[config.mk]
export PLATFORM = asap7
export DESIGN_NAME = instr_fetch_queue
export DESIGN_NICKNAME = d
export VERILOG_FILES = /design/src/rtl/instr_fetch_queue.sv
export SDC_FILE = /design/constraint.sdc
export NUM_CORES = 1
export LEC_CHECK = 0
export ABC_AREA = 1
export BUFFER_PORTS_ARGS = -buffer_cell BUFx2_ASAP7_75t_R
export CORE_UTILIZATION = 66
export CORNER = TC
export CTS_BUF_LIST = BUFx4_ASAP7_75t_R
export CTS_CLUSTER_DIAMETER = 30
export CTS_CLUSTER_SIZE = 8
export DETAILED_ROUTE_END_ITERATION = 12
export PLACE_DENSITY_LB_ADDON = 0.05
export SETUP_SLACK_MARGIN = 50.0
export SLEW_MARGIN = 20
export SYNTH_ARGS = -nofsm -noshare
export SYNTH_HDL_FRONTEND = slang
export SYNTH_SLANG_ARGS = --single-unit
[constraint.sdc]
# times in ps, capacitances in fF
create_clock -name clk -period 670 [get_ports clk]
set_clock_uncertainty 15 [all_clocks]
set_input_delay 67 -clock clk [delete_from_list [all_inputs] [get_ports clk]]
set_output_delay 67 -clock clk [all_outputs]
set_load 5 [all_outputs]
[src/rtl/instr_fetch_queue.sv]
// Sequential instruction fetcher with a DEPTH-entry return queue. Request at t, data at t+1, head valid at t+2.
// Requests are credit-limited (count + in-flight < DEPTH); a redirect flushes everything and refetches at the target.
module instr_fetch_queue #(
    parameter int          DEPTH    = 4,
    parameter logic [31:0] RESET_PC = 32'h0000_0000,
    parameter logic [31:0] NOP      = 32'h0000_0013
) (
    input  logic                     clk,
    input  logic                     rst,
    output logic                     IM_req,
    output logic [31:0]              IM_addr,
    input  logic [31:0]              IM_rdata,
    input  logic                     EX_redirect,
    input  logic [31:0]              EX_target,
    input  logic                     DU_pop,
    output logic                     IFQ_valid,
    output logic [31:0]              IFQ_Instr,
    output logic [31:0]              IFQ_PC,
    output logic [$clog2(DEPTH):0]   IFQ_count
);

    localparam int AW = $clog2(DEPTH);
    localparam int CW = AW + 1;
    localparam logic [CW:0] DEPTH_W = (CW + 1)'(DEPTH);

    typedef enum logic [1:0] {
        IDLE  = 2'd0,
        FETCH = 2'd1,
        FULL  = 2'd2
    } state_t;

    typedef struct packed {
        logic [31:0] pc;
        logic [31:0] instr;
    } ifq_entry_t;

    state_t          state_q, state_d;
    logic [31:0]     fetch_pc;
    logic            inflight_q;
    logic [31:0]     inflight_pc;
    logic [AW-1:0]   wr_ptr, rd_ptr;
    logic [CW-1:0]   count_q, count_d;
    ifq_entry_t      queue_mem [DEPTH];

    logic            head_vld;
    logic            room;
    logic            im_req;
    logic            push;
    logic            pop;
    logic [CW:0]     credits_used;

    assign head_vld     = (count_q != '0);
    assign credits_used = {1'b0, count_q} + {{CW{1'b0}}, inflight_q};
    assign room         = (credits_used < DEPTH_W);

    // Redirect outranks both queue ports: the returning word and any pop are discarded.
    assign push = inflight_q && !EX_redirect;
    assign pop  = DU_pop && head_vld && !EX_redirect;

    always_comb begin
        count_d = count_q;
        if (EX_redirect) begin
            count_d = '0;
        end else begin
            case ({push, pop})
                2'b10:   count_d = count_q + CW'(1);
                2'b01:   count_d = count_q - CW'(1);
                default: count_d = count_q;
            endcase
        end
    end

    always_comb begin
        state_d = state_q;
        im_req  = 1'b0;
        case (state_q)
            IDLE:  state_d = FETCH;
            FETCH: begin
                im_req = room;
                if (!EX_redirect && !room)
                    state_d = FULL;
            end
            FULL: begin
                if (EX_redirect || ({1'b0, count_d} < DEPTH_W))
                    state_d = FETCH;
            end
            default: state_d = IDLE;
        endcase
    end

    always_ff @(posedge clk) begin
        if (rst) begin
            state_q     <= IDLE;
            fetch_pc    <= {RESET_PC[31:2], 2'b00};
            inflight_q  <= 1'b0;
            inflight_pc <= '0;
            wr_ptr      <= '0;
            rd_ptr      <= '0;
            count_q     <= '0;
        end else begin
            state_q <= state_d;
            count_q <= count_d;
            if (EX_redirect) begin
                fetch_pc   <= {EX_target[31:2], 2'b00};
                inflight_q <= 1'b0;
                wr_ptr     <= '0;
                rd_ptr     <= '0;
            end else begin
                inflight_q <= im_req;
                if (im_req) begin
                    inflight_pc <= fetch_pc;
                    fetch_pc    <= fetch_pc + 32'd4;
                end
                if (push)
                    wr_ptr <= wr_ptr + AW'(1);
                if (pop)
                    rd_ptr <= rd_ptr + AW'(1);
            end
        end
    end

    always_ff @(posedge clk) begin
        if (push && !rst)
            queue_mem[wr_ptr] <= '{pc: inflight_pc, instr: IM_rdata};
    end

    // The credit rule must make this unreachable.
    assert property (@(posedge clk) disable iff (rst) !(push && !pop && count_q == CW'(DEPTH)));

    // Outputs are forced idle while reset is held, not only after the reset edge.
    assign IM_req    = im_req && !rst;
    assign IM_addr   = fetch_pc;
    assign IFQ_valid = head_vld && !rst;
    assign IFQ_Instr = (head_vld && !rst) ? queue_mem[rd_ptr].instr : NOP;
    assign IFQ_PC    = (head_vld && !rst) ? queue_mem[rd_ptr].pc : 32'h0;
    assign IFQ_count = rst ? '0 : count_q;

endmodule

### Word level (Yosys, flattened, before mapping)

Memories as Yosys holds them, arrays and structs flattened. A register that Yosys moved wholly into a read port is not among the register bits.
Cells that the tools add are included.
W data, S select, Z words.

* bits of input ports: 68
* memories: 1
* bits in writable memories: 256
* flip-flop bits (word level): 74
* output and inout port bits: 101

* mux-type cells: 15
* eq/ne operators: 6
* bitwise gates (word level): 1
* reductions and logical operators: 17
* order comparisons: 2
* add/sub/neg operators: 6

Memories
* queue_mem: depth 4, bits a word 64, read ports 1, clocked after Yosys merged registers in 1, write ports 1, RTL line 43 `ifq_entry_t queue_mem [DEPTH];`

Operators with widths (count)
* $mux W32: 4
* $add A32 B3 Y32 const B: 1
* $mux W2: 4
* $logic_and A1 B1 Y1: 7
* $mux W3: 2
* $pmux W2 S3: 1
* $pmux W3 S2: 1
* $add A2 B1 Y2 const B: 2
* $add A3 B1 Y4: 1
* $eq A2 B1 Y1 const B: 2
* $eq A2 B2 Y1 const B: 2
* $lt A4 B3 Y1 const B: 1
* $ne A2 B2 Y1 const B: 2
* $reduce_and A2 Y1: 2
* $add A3 B1 Y3 const B: 1
* $logic_not A1 Y1: 3
* $lt A3 B3 Y1 const B: 1
* $mux W1: 3
* $reduce_bool A3 Y1: 1
* $sub A3 B1 Y3 const B: 1
* $logic_not A2 Y1: 1
* $reduce_bool A2 Y1: 1
* $reduce_or A2 Y1: 1
* $logic_or A1 B1 Y1: 1
* $not A1 Y1: 1

### Logic depth before layout (Yosys ltp)

Gate-level depths: netlist of the first run.

* depth after elaboration: 10
* depth in mapped cells: 11

### Least setup slack after synthesis of the first run

Ideal clock, no wire load.

* kind: register to output
* start point: register count_q[0]
* end point: output IFQ_PC[21]
* cell stages (with the launch flop): 8
* data required time: 588.0 ps
* arrival time: 275.2 ps
* setup slack: 312.8 ps
* buffers on the path: 2
* cell sequence: DFFHQNx1 -> NAND2x1 -> NOR2x1 -> NOR2x2 -> INVx2 -> BUFx4f -> BUFx6f -> AOI21x1

* word-level cells in the longest chain between the ends: 3

Ends and longest elaborated chain
* from (decl): RTL line 42 `logic [CW-1:0] count_q, count_d;`
* from (signal assigned): RTL line 102 `count_q <= count_d;`
* $reduce_bool A3 Y1: RTL line 52 `assign head_vld = (count_q != '0);`
* $logic_and A1 B1 Y1
* named net IFQ_valid: RTL line 16 `output logic IFQ_valid,`
* $mux W32: RTL line 135 `assign IFQ_PC = (head_vld && !rst) ? queue_mem[rd_ptr].pc : 32'h0;`
* to (decl): RTL line 18 `output logic [31:0] IFQ_PC,`

The timed path passes the listed nets, and every way through them passes these cells.

### Worst setup path after layout of the first run

* start point: register count_q[0]
* end point: output IFQ_Instr[14]

* word-level cells in the longest chain between the ends: 3

Ends and longest elaborated chain
* $reduce_bool A3 Y1: RTL line 52
* $logic_and A1 B1 Y1: RTL line 134 `assign IFQ_Instr = (head_vld && !rst) ? queue_mem[rd_ptr].instr : NOP;`
* $mux W32: RTL line 134
* to (decl): RTL line 17 `output logic [31:0] IFQ_Instr,`

No other way between the ends.

==> results of run 1 <==
[cell usage in the layout, fill, tap and decap left out, types with 6 or more instances in the layout]
master and n:
OA211x2 6, INVx1 79, AOI21x1 103, NAND2x2 6, BUFx3 10, NAND3x1 8, NOR2x2 11, OR3x1 20
BUFx6f 6, OA21x2 38, BUFx2 245, OAI21x1 10, DFFHQNx1 318, AOI211x1 11, INVx2 8, AO21x1 521
AND2x2 34, NOR2x1 307, BUFx4 53, AND3x1 14, NAND2x1 29, AOI22x1 7
[sequential cells by signal, indices dropped and copies added, names as in the netlist, named ones only]
register,count
state_q,2
count_q,3
wr_ptr,2
rd_ptr,2
queue_mem,248
inflight_q,1
inflight_pc,30
IM_addr,30
[metrics by stage]
| step | instance area [um2] | hold WS (ps) | util | power (uW) | std cells |
|---|---|---|---|---|---|
| after floorplan | 216 | 41.3 | - | 877 | 1685 |
| after global placement | 223 | 44.5 | 0.693 | 899 | 1868 |
| after detailed placement | 223 | 44.3 | 0.693 | 902 | 1868 |
| after CTS | 234 | 5.29 | 0.729 | 1210 | 2005 |
| after global routing | 235 | 4.66 | 0.732 | 1240 | 2007 |
| final | 235 | 7.90 | 0.732 | 1210 | 2007 |
[logic make-up (layout without fill, tap and decap cells)]
family	Yosys count	after routing	synth area share
AND/OR/NAND/NOR	441	441	0.187
buffers and inverters	219	409	0.0704
other	1	4	0.000202
XOR/XNOR	2	2	0.00148
AO/OA/AOI/OAI	699	699	0.309
flip-flops	320	320	0.432
[layout make-up]
cell class	count	area (um2)	area share
tie	4	0.175	0.000744
sequential	320	93.4	0.397
timing repair buffer	264	20.7	0.0879
clock inverter	1	0.0729	0.000310
inverter	91	4.24	0.0180
multi-input combinational	1142	107	0.457
tap	132	3.85	0.0164
clock buffer	53	5.41	0.0230
[how the worst min path moves through the flow]
| stage | to | slack (ps) | cells past startpoint |
|---|---|---|---|
| after CTS | IM_addr[21]$_SDFFE_PP0P_ | 5 | 5 |
| final | IM_addr[21]$_SDFFE_PP0P_ | 8 | 5 |
| after detailed placement | inflight_pc[14]$_SDFFE_PP0P_ | 44 | 1 |
| after global routing | IM_addr[20]$_SDFFE_PP0P_ | 5 | 5 |
| after floorplan | inflight_pc[10]$_SDFFE_PP0P_ | 41 | 1 |
| after global placement | inflight_pc[14]$_SDFFE_PP0P_ | 45 | 1 |
[timing repair]
action,in CTS,in global routing
resized for setup,0,0
hold buffers,83,0
endpoints found under the hold margin,139,0
[critical path: cells and delay by family (launching register included)]
kind / cells / cell delay [ps]
AOI/OAI and AO/OA: 1 / 28
buffers and inverters: 3 / 157
DFF: 1 / 78
and+or+nand+nor: 3 / 97
[where the power goes]
part	switching, uW	total, uW	internal [uW]
clock	180	321	142
sequential	35.6	676	640
combinational	96.4	215	119
total	312	1210	900
[routing by layer]
metal  global-route usage  up-vias  part of all wire
M1                      -     5982                 -
M2                  0.294     7858              0.39
M3                  0.252      829              0.48
M4                 0.0303      123              0.10
M5                 0.0243        0             0.025
M6                      0        0                 0
M7                      0        -                 0
==> impl_metrics.tcl, run 1 <==
set metrics [dict create \
    status "finished with violations" \
    violations "max-slew violations" \
    htreeDepth 2 \
    crit_arrival_ps 479 \
    cts.path.max_buffers 3 \
    setup_viol 0 \
    syn2layout_area_growth_pct 8.90 \
    path_class "reg -> out" \
    initial_core_util 0.672 \
    synthFlopType "DFFHQNx1" \
    synth_seq_cells 320 \
    root_buffer "BUFx4" \
    ios 169 \
    wl_m4_um 430 \
    max_cap_violations 0 \
    finalCriticalPeriod_ps 561 \
    port_buffers 162 \
    via_count 14800 \
    m2_length_um 1600 \
    min_period_over_period 0.837 \
    via_per_inst 7.37 \
    cts_buffers 45 \
    min_from "EX_target[21]" \
    finalHoldViolations 0 \
    rsz0062_at_grt "no" \
    crit_chain "NAND2x1 > NOR2x1 > NOR2x2 > INVx3 > BUFx6f > AOI21x1 > BUFx2" \
    fin_tns_setup_ps 0 \
    finalNetCount 1936 \
    r2r_cells 8 \
    end_kind "output pin" \
    crit_path_end "IFQ_Instr[14]" \
    hp-class "in -> reg" \
    wl_um 4130 \
    n_fill_cell 1727 \
    syn_inst 1682 \
    tritoncts "done" \
    yosysUniqueCellTypes 32 \
    start_kind "flop" \
    avgSynthCellArea_um2 0.128 \
    slowest_delay_ps 78 \
    synth.most_common_cell "AO21x1" \
    num_antenna_cells 0 \
    synth_top_area_frac 0.432 \
    r2r_slack_ps 241 \
    p_leak_uw 0.207 \
    pre_cts_ws_ps 194 \
    dieArea_um2 404 \
    grt_pass1_vias 14000 \
    cp_max_fo 32 \
    drt_iter0_markers 368 \
    synth_seq_area_share 0.432 \
    slew_headroom -0.103 \
    yosys.area.top_type "DFFHQNx1" \
    synth_warnings 1 \
    grt_pass1_wl_um 6720 \
    grt_max_degree 125 \
    startpoint "count_q[0]$_SDFFE_PP0P_" \
    timing_worst_slew_pin_value_ps 353 \
    netlist_area_um2 216 \
    die_x_um 20.1 \
    r2r_start "count_q[0]$_SDFFE_PP0P_" \
    clkTransAtPathRegs_ps 22 \
    die_y_um 20.1 \
    drc 0 \
    synth.area.top_cells "DFFHQNx1 (43%), AO21x1 (21%), NOR2x1 (12%)" \
    clock_latency_ps 96 \
    slew_viol_final 52 \
    dr_wl_m3_um 1990 \
    r2r_end "IM_addr[2]$_SDFFE_PP0P_" \
    grtUsageTotal 0.123 \
    dr.pass1.iters 4 \
    place.gp.congestion 0.553 \
    setup_slack_ps 109 \
    fmax_mhz 1780 \
    synth_commonest_cells "AO21x1 (521), DFFHQNx1 (320), NOR2x1 (307)" \
    grt-ovfl-total 0 \
    core_um2 321 \
    worstPathRequired_ps 588 \
    power.density_nw_per_um2 5150 \
    cts.sinks 320 \
    cts_setup_buffers 0 \
    wl_per_cell_um 2.06 \
    ir_drop_v 0.00156 \
    drive_gt1_frac 0.230 \
    slowest_stage "DFFHQNx1" \
    async_flop_share 0 \
    final_antenna_net_count 0 \
    hpwlAfterDp_um 2530 \
    row_count 66 \
]
No activity file was read; power rests on OpenSTA's default activity.
==> inputs of run 2 (changes only) <==
- CORE_UTILIZATION: 66 -> 61
- clock period: 670 -> 540 ps (I/O delays scaled with it)
==> impl_metrics.tcl, run 2 (synthesized netlist as in run 1, its figures left out) <==
set metrics [dict create \
    status "complete, no violations" \
    wl_per_cell_um 2.02 \
    hpwlAfterDp_um 2550 \
    root_buffer "BUFx4" \
    cts.sinks 320 \
    fin_tns_setup_ps 0 \
    htreeDepth 2 \
    dr.pass1.iters 4 \
    syn2layout_area_growth_pct 12.0 \
    grt_pass1_vias 14100 \
    wl_um 4260 \
    grtUsageTotal 0.117 \
    start_kind "flop" \
    ir_drop_v 0.00180 \
    max_cap_violations 0 \
    row_count 69 \
    crit_family "buffers and inverters" \
    port_buffers 162 \
    finalHoldViolations 0 \
    slew_headroom 0.339 \
    crit_arrival_ps 401 \
    largest_reg_flops 248 \
    via_count 15200 \
    path_common_cell "AO21x1" \
    setup_slack_ps 69.5 \
    layout_commonest_cell "AO21x1" \
    finalCriticalPeriod_ps 470 \
    core_um2 350 \
    hp-class "in -> reg" \
    grt_max_degree 125 \
    ios 169 \
    tritoncts "done" \
    largest-register "queue_mem" \
    setup_viol 0 \
    slew_viol_final 0 \
    timing_worst_slew_pin_value_ps 211 \
    dieArea_um2 433 \
    die_y_um 20.8 \
    fmax_mhz 2130 \
    slowest_delay_ps 76 \
    rsz0062_at_grt "no" \
    drive_gt1_frac 0.267 \
    num_antenna_cells 0 \
    end_kind "output pin" \
    cts_buffers 45 \
    path_buf_inv 3 \
    cts.path.max_buffers 3 \
    power.density_nw_per_um2 6290 \
    n_fill_cell 1904 \
    power_uw 1520 \
    most-common-layout-cells "AO21x1 (521), BUFx2 (331), DFFHQNx1 (316)" \
    initial_core_util 0.617 \
    path_class "reg -> out" \
    grt_pass1_wl_um 6800 \
    final_antenna_net_count 0 \
    fin_util 0.691 \
    clock_latency_ps 96 \
    die_x_um 20.8 \
    min_period_over_period 0.871 \
    slowest_stage "DFFHQNx3" \
    clkTransAtPathRegs_ps 18 \
    drc 0 \
    drt_iter0_markers 337 \
    fin_hold_ws_ps 6.19 \
    finalNetCount 2024 \
    p_leak_uw 0.214 \
    cp_max_fo 60 \
    via_per_inst 7.24 \
    crit_chain "INVx3 > BUFx3 > AO21x1 > AO21x1 > AOI21x1 > BUFx2" \
    worstPathRequired_ps 471 \
    pre_cts_ws_ps 116 \
    grt-ovfl-total 0 \
    place.gp.congestion 0.543 \
]
[run 2: power breakdown]
group	internal [uW]	total (uW)	switching, uW
combinational	156	279	123
sequential	795	839	43.9
clock	182	403	221
[run 2: per-stage QoR]
stage,instance area [um2],instances
5_1_grt,242,2103
4_1_cts,241,2088
2_1_floorplan,216,1685
6_report,242,2103
3_3_place_gp,223,1874
3_5_place_dp,223,1874
[run 2: worst reg2reg max path, stage by stage, from the launching register on]
cell and delay, ps:
DFFHQNx2 67, BUFx3 30, NOR2x2 20, NAND2x2 14, NAND2x2 35, INVx5 23
NAND2x2 37, BUFx3 70, NOR2x1 61, AOI22x1 21, BUFx2 23, AOI21x1 9
[run 2: timing repair]
action                                  in CTS  in global routing
gates resized for setup                      6                  2
cloned                                       0                  0
setup buffers                                0                  4
hold buffers                               158                 11
endpoints found under the setup margin      36                 36
hold endpoints to repair                   166                 33
pin swaps                                    0                  1
[run 2: final cells by class]
type | instances | area, um2 | share of cell area
Tie cell | 4 | 0.175 | 0.000723
Multi-Input combinational cell | 1142 | 108 | 0.445
Inverter | 91 | 4.32 | 0.0178
Timing Repair Buffer | 352 | 26.8 | 0.111
Sequential cell | 320 | 93.4 | 0.386
Tap cell | 138 | 4.02 | 0.0166
Clock buffer | 55 | 5.61 | 0.0232
Clock inverter | 1 | 0.0583 | 0.000241
[run 2: worst paths after layout]
check	start	endpoint	slack, ps	cells after the start
max	flop	IFQ_Instr[13]	70	6
min	IM_rdata[22]	queue_mem[1][22]$_DFFE_PP_	6	4
min reg2reg	inflight_pc[10]$_SDFFE_PP0P_	inflight_pc[10]$_SDFFE_PP0P_	45	1
max reg2reg	count_q[0]$_SDFFE_PP0P_	IM_addr[19]$_SDFFE_PP0P_	107	11
[run 2: routing by layer]
layer / up-vias / wire length (um) / track usage
M3: 765 / 2020 / 0.234
M6: 0 / 0 / 0
M2: 8159 / 1700 / 0.285
M4: 132 / 424 / 0.0273
M1: 6160 / - / -
M7: - / 0 / 0
M5: 0 / 108 / 0.0231
==> inputs of run 3 (changes only) <==
- RECOVER_POWER: unset -> 25
==> impl_metrics.tcl, run 3 (synthesized netlist as in run 1, its figures left out) <==
set metrics [dict create \
    status "finished with violations" \
    violations "max-capacitance violations, max-slew violations" \
    finalNetCount 2024 \
    grt-ovfl-total 0 \
    fin_hold_ws_ps 6.20 \
    min_from "IM_rdata[22]" \
    grt_pass1_wl_um 6800 \
    r2r_start "count_q[0]$_SDFFE_PP0P_" \
    via_count 15200 \
    cp_max_fo 33 \
    grt_pass1_vias 14100 \
    initial_core_util 0.617 \
    clock_latency_ps 96 \
    place.gp.congestion 0.543 \
    clkTransAtPathRegs_ps 20 \
    final_antenna_net_count 0 \
    cts_buffers 45 \
    power_uw 1520 \
    htreeDepth 2 \
    fin_tns_setup_ps 0 \
    timing_worst_slew_pin_value_ps 443 \
    start_kind "flop" \
    wl_um 4260 \
    die_y_um 20.8 \
    grt_max_degree 125 \
    placed_area_um2 223 \
    p_switching_uw 388 \
    finalCriticalPeriod_ps 501 \
    clockPowerShare 0.265 \
    setup_viol 0 \
    hold_path_end "queue_mem[1][22]$_DFFE_PP_" \
    r2r_cells 11 \
    fmax_mhz 2000 \
    hpwlAfterDp_um 2550 \
    hp-class "in -> reg" \
    num_antenna_cells 0 \
    p_comb_frac 0.183 \
    core_um2 350 \
    via_per_inst 7.24 \
    path_class "reg -> reg" \
    most-common-layout-cells "AO21x1 (521), BUFx2 (333), DFFHQNx1 (317)" \
    p_int_uw 1130 \
    ir_drop_v 0.00181 \
    dp_cells 1874 \
    p_leak_uw 0.212 \
    ios 169 \
    drt_iter0_markers 302 \
    finalHoldViolations 0 \
    root_buffer "BUFx4" \
    cts.sinks 320 \
    worstPathRequired_ps 614 \
    p_sw_frac 0.255 \
    layout_commonest_cell "AO21x1" \
    cts.path.max_buffers 3 \
    syn2layout_area_growth_pct 11.7 \
    r2r_slack_ps 39 \
    slew_headroom -0.383 \
    r2r_end "IM_addr[19]$_SDFFE_PP0P_" \
    drc 0 \
    design_area_um2 241 \
    tritoncts "done" \
    n_fill_cell 1911 \
    dieArea_um2 433 \
    dr.pass1.iters 4 \
    end_kind "flop" \
    crit_arrival_ps 575 \
    startpoint "count_q[0]$_SDFFE_PP0P_" \
    power.density_nw_per_um2 6300 \
    finalNonFillerCells 2103 \
    rsz0062_at_grt "no" \
    drive_gt1_frac 0.263 \
    port_buffers 162 \
    largest_reg_flops 248 \
    holdPathStages 4 \
    slew_viol_final 359 \
    max_cap_violations 3 \
    min_period_over_period 0.928 \
    largest-register "queue_mem" \
    wl_per_cell_um 2.02 \
    power_frac_seq 0.552 \
    die_x_um 20.8 \
    row_count 69 \
    grtUsageTotal 0.117 \
]
run 3: cell types whose count changed in the layout (fill, tap and decap cells not counted), moves of 2 or more:
cell,delta
INVx1,+6
INVx2,-4
BUFx2,+2
BUFx10,-3
run 3: cell type report:
type / count / area (um2) / area share
Clock buffer: 55 / 5.61 / 0.0233
Clock inverter: 1 / 0.0583 / 0.000242
Inverter: 91 / 4.17 / 0.0173
Multi-Input combinational cell: 1142 / 107 / 0.445
Sequential cell: 320 / 93.4 / 0.387
Tap cell: 138 / 4.02 / 0.0167
Tie cell: 4 / 0.175 / 0.000725
Timing Repair Buffer: 352 / 26.4 / 0.109
run 3: timing repair:
| action | 4_1_cts | 5_1_grt |
|---|---|---|
| setup buffers | 0 | 4 |
| endpoints found under the hold margin | 166 | 33 |
| pin swaps | 0 | 1 |
| resized for setup | 6 | 2 |
| endpoints found under the setup margin | 36 | 36 |
| hold buffers | 158 | 11 |
run 3: metal layers:
layer  GRT usage  part of all wire  wire length (um)
M2         0.285              0.40              1690
M3         0.234              0.48              2040
M4        0.0273              0.10               424
M5        0.0231             0.025               108
M6             0                 0                 0
M7             0                 0                 0
run 3: worst max path at each step:
stage,end,slack [ps],cells past startpoint
final,IM_addr[19]$_SDFFE_PP0P_,39,11
after global routing,IM_addr[19]$_SDFFE_PP0P_,28,11
after CTS,IFQ_PC[10],51,7
after detailed placement,IFQ_PC[10],116,7
after global placement,IFQ_Instr[31],119,7
after floorplan,IFQ_PC[21],196,7
run 3: through the flow:
stage | utilization | worst slack [ps]
floorplan | - | 196
global placement | 0.638 | 119
detailed placement | 0.638 | 116
CTS | 0.687 | 50.7
global route | 0.689 | 27.7
finish | 0.689 | 39.1
run 3: worst max-delay path, cell delays in order, from the launching register on:
cell      delay [ps]
DFFHQNx2          67
BUFx2             34
NOR2x2            22
NAND2x2           11
NAND2x1           50
INVx1             56
NAND2x2           52
BUFx3             71
NOR2x1            42
AOI22x1           21
BUFx2             23
AOI21x1            9
run 3: power groups by stage:
stage	registers, uW	logic, uW	clock network [uW]
2_1_floorplan	860	229	0
3_3_place_gp	863	254	0
3_5_place_dp	864	256	0
4_1_cts	839	277	407
5_1_grt	842	291	428
6_report	838	278	403
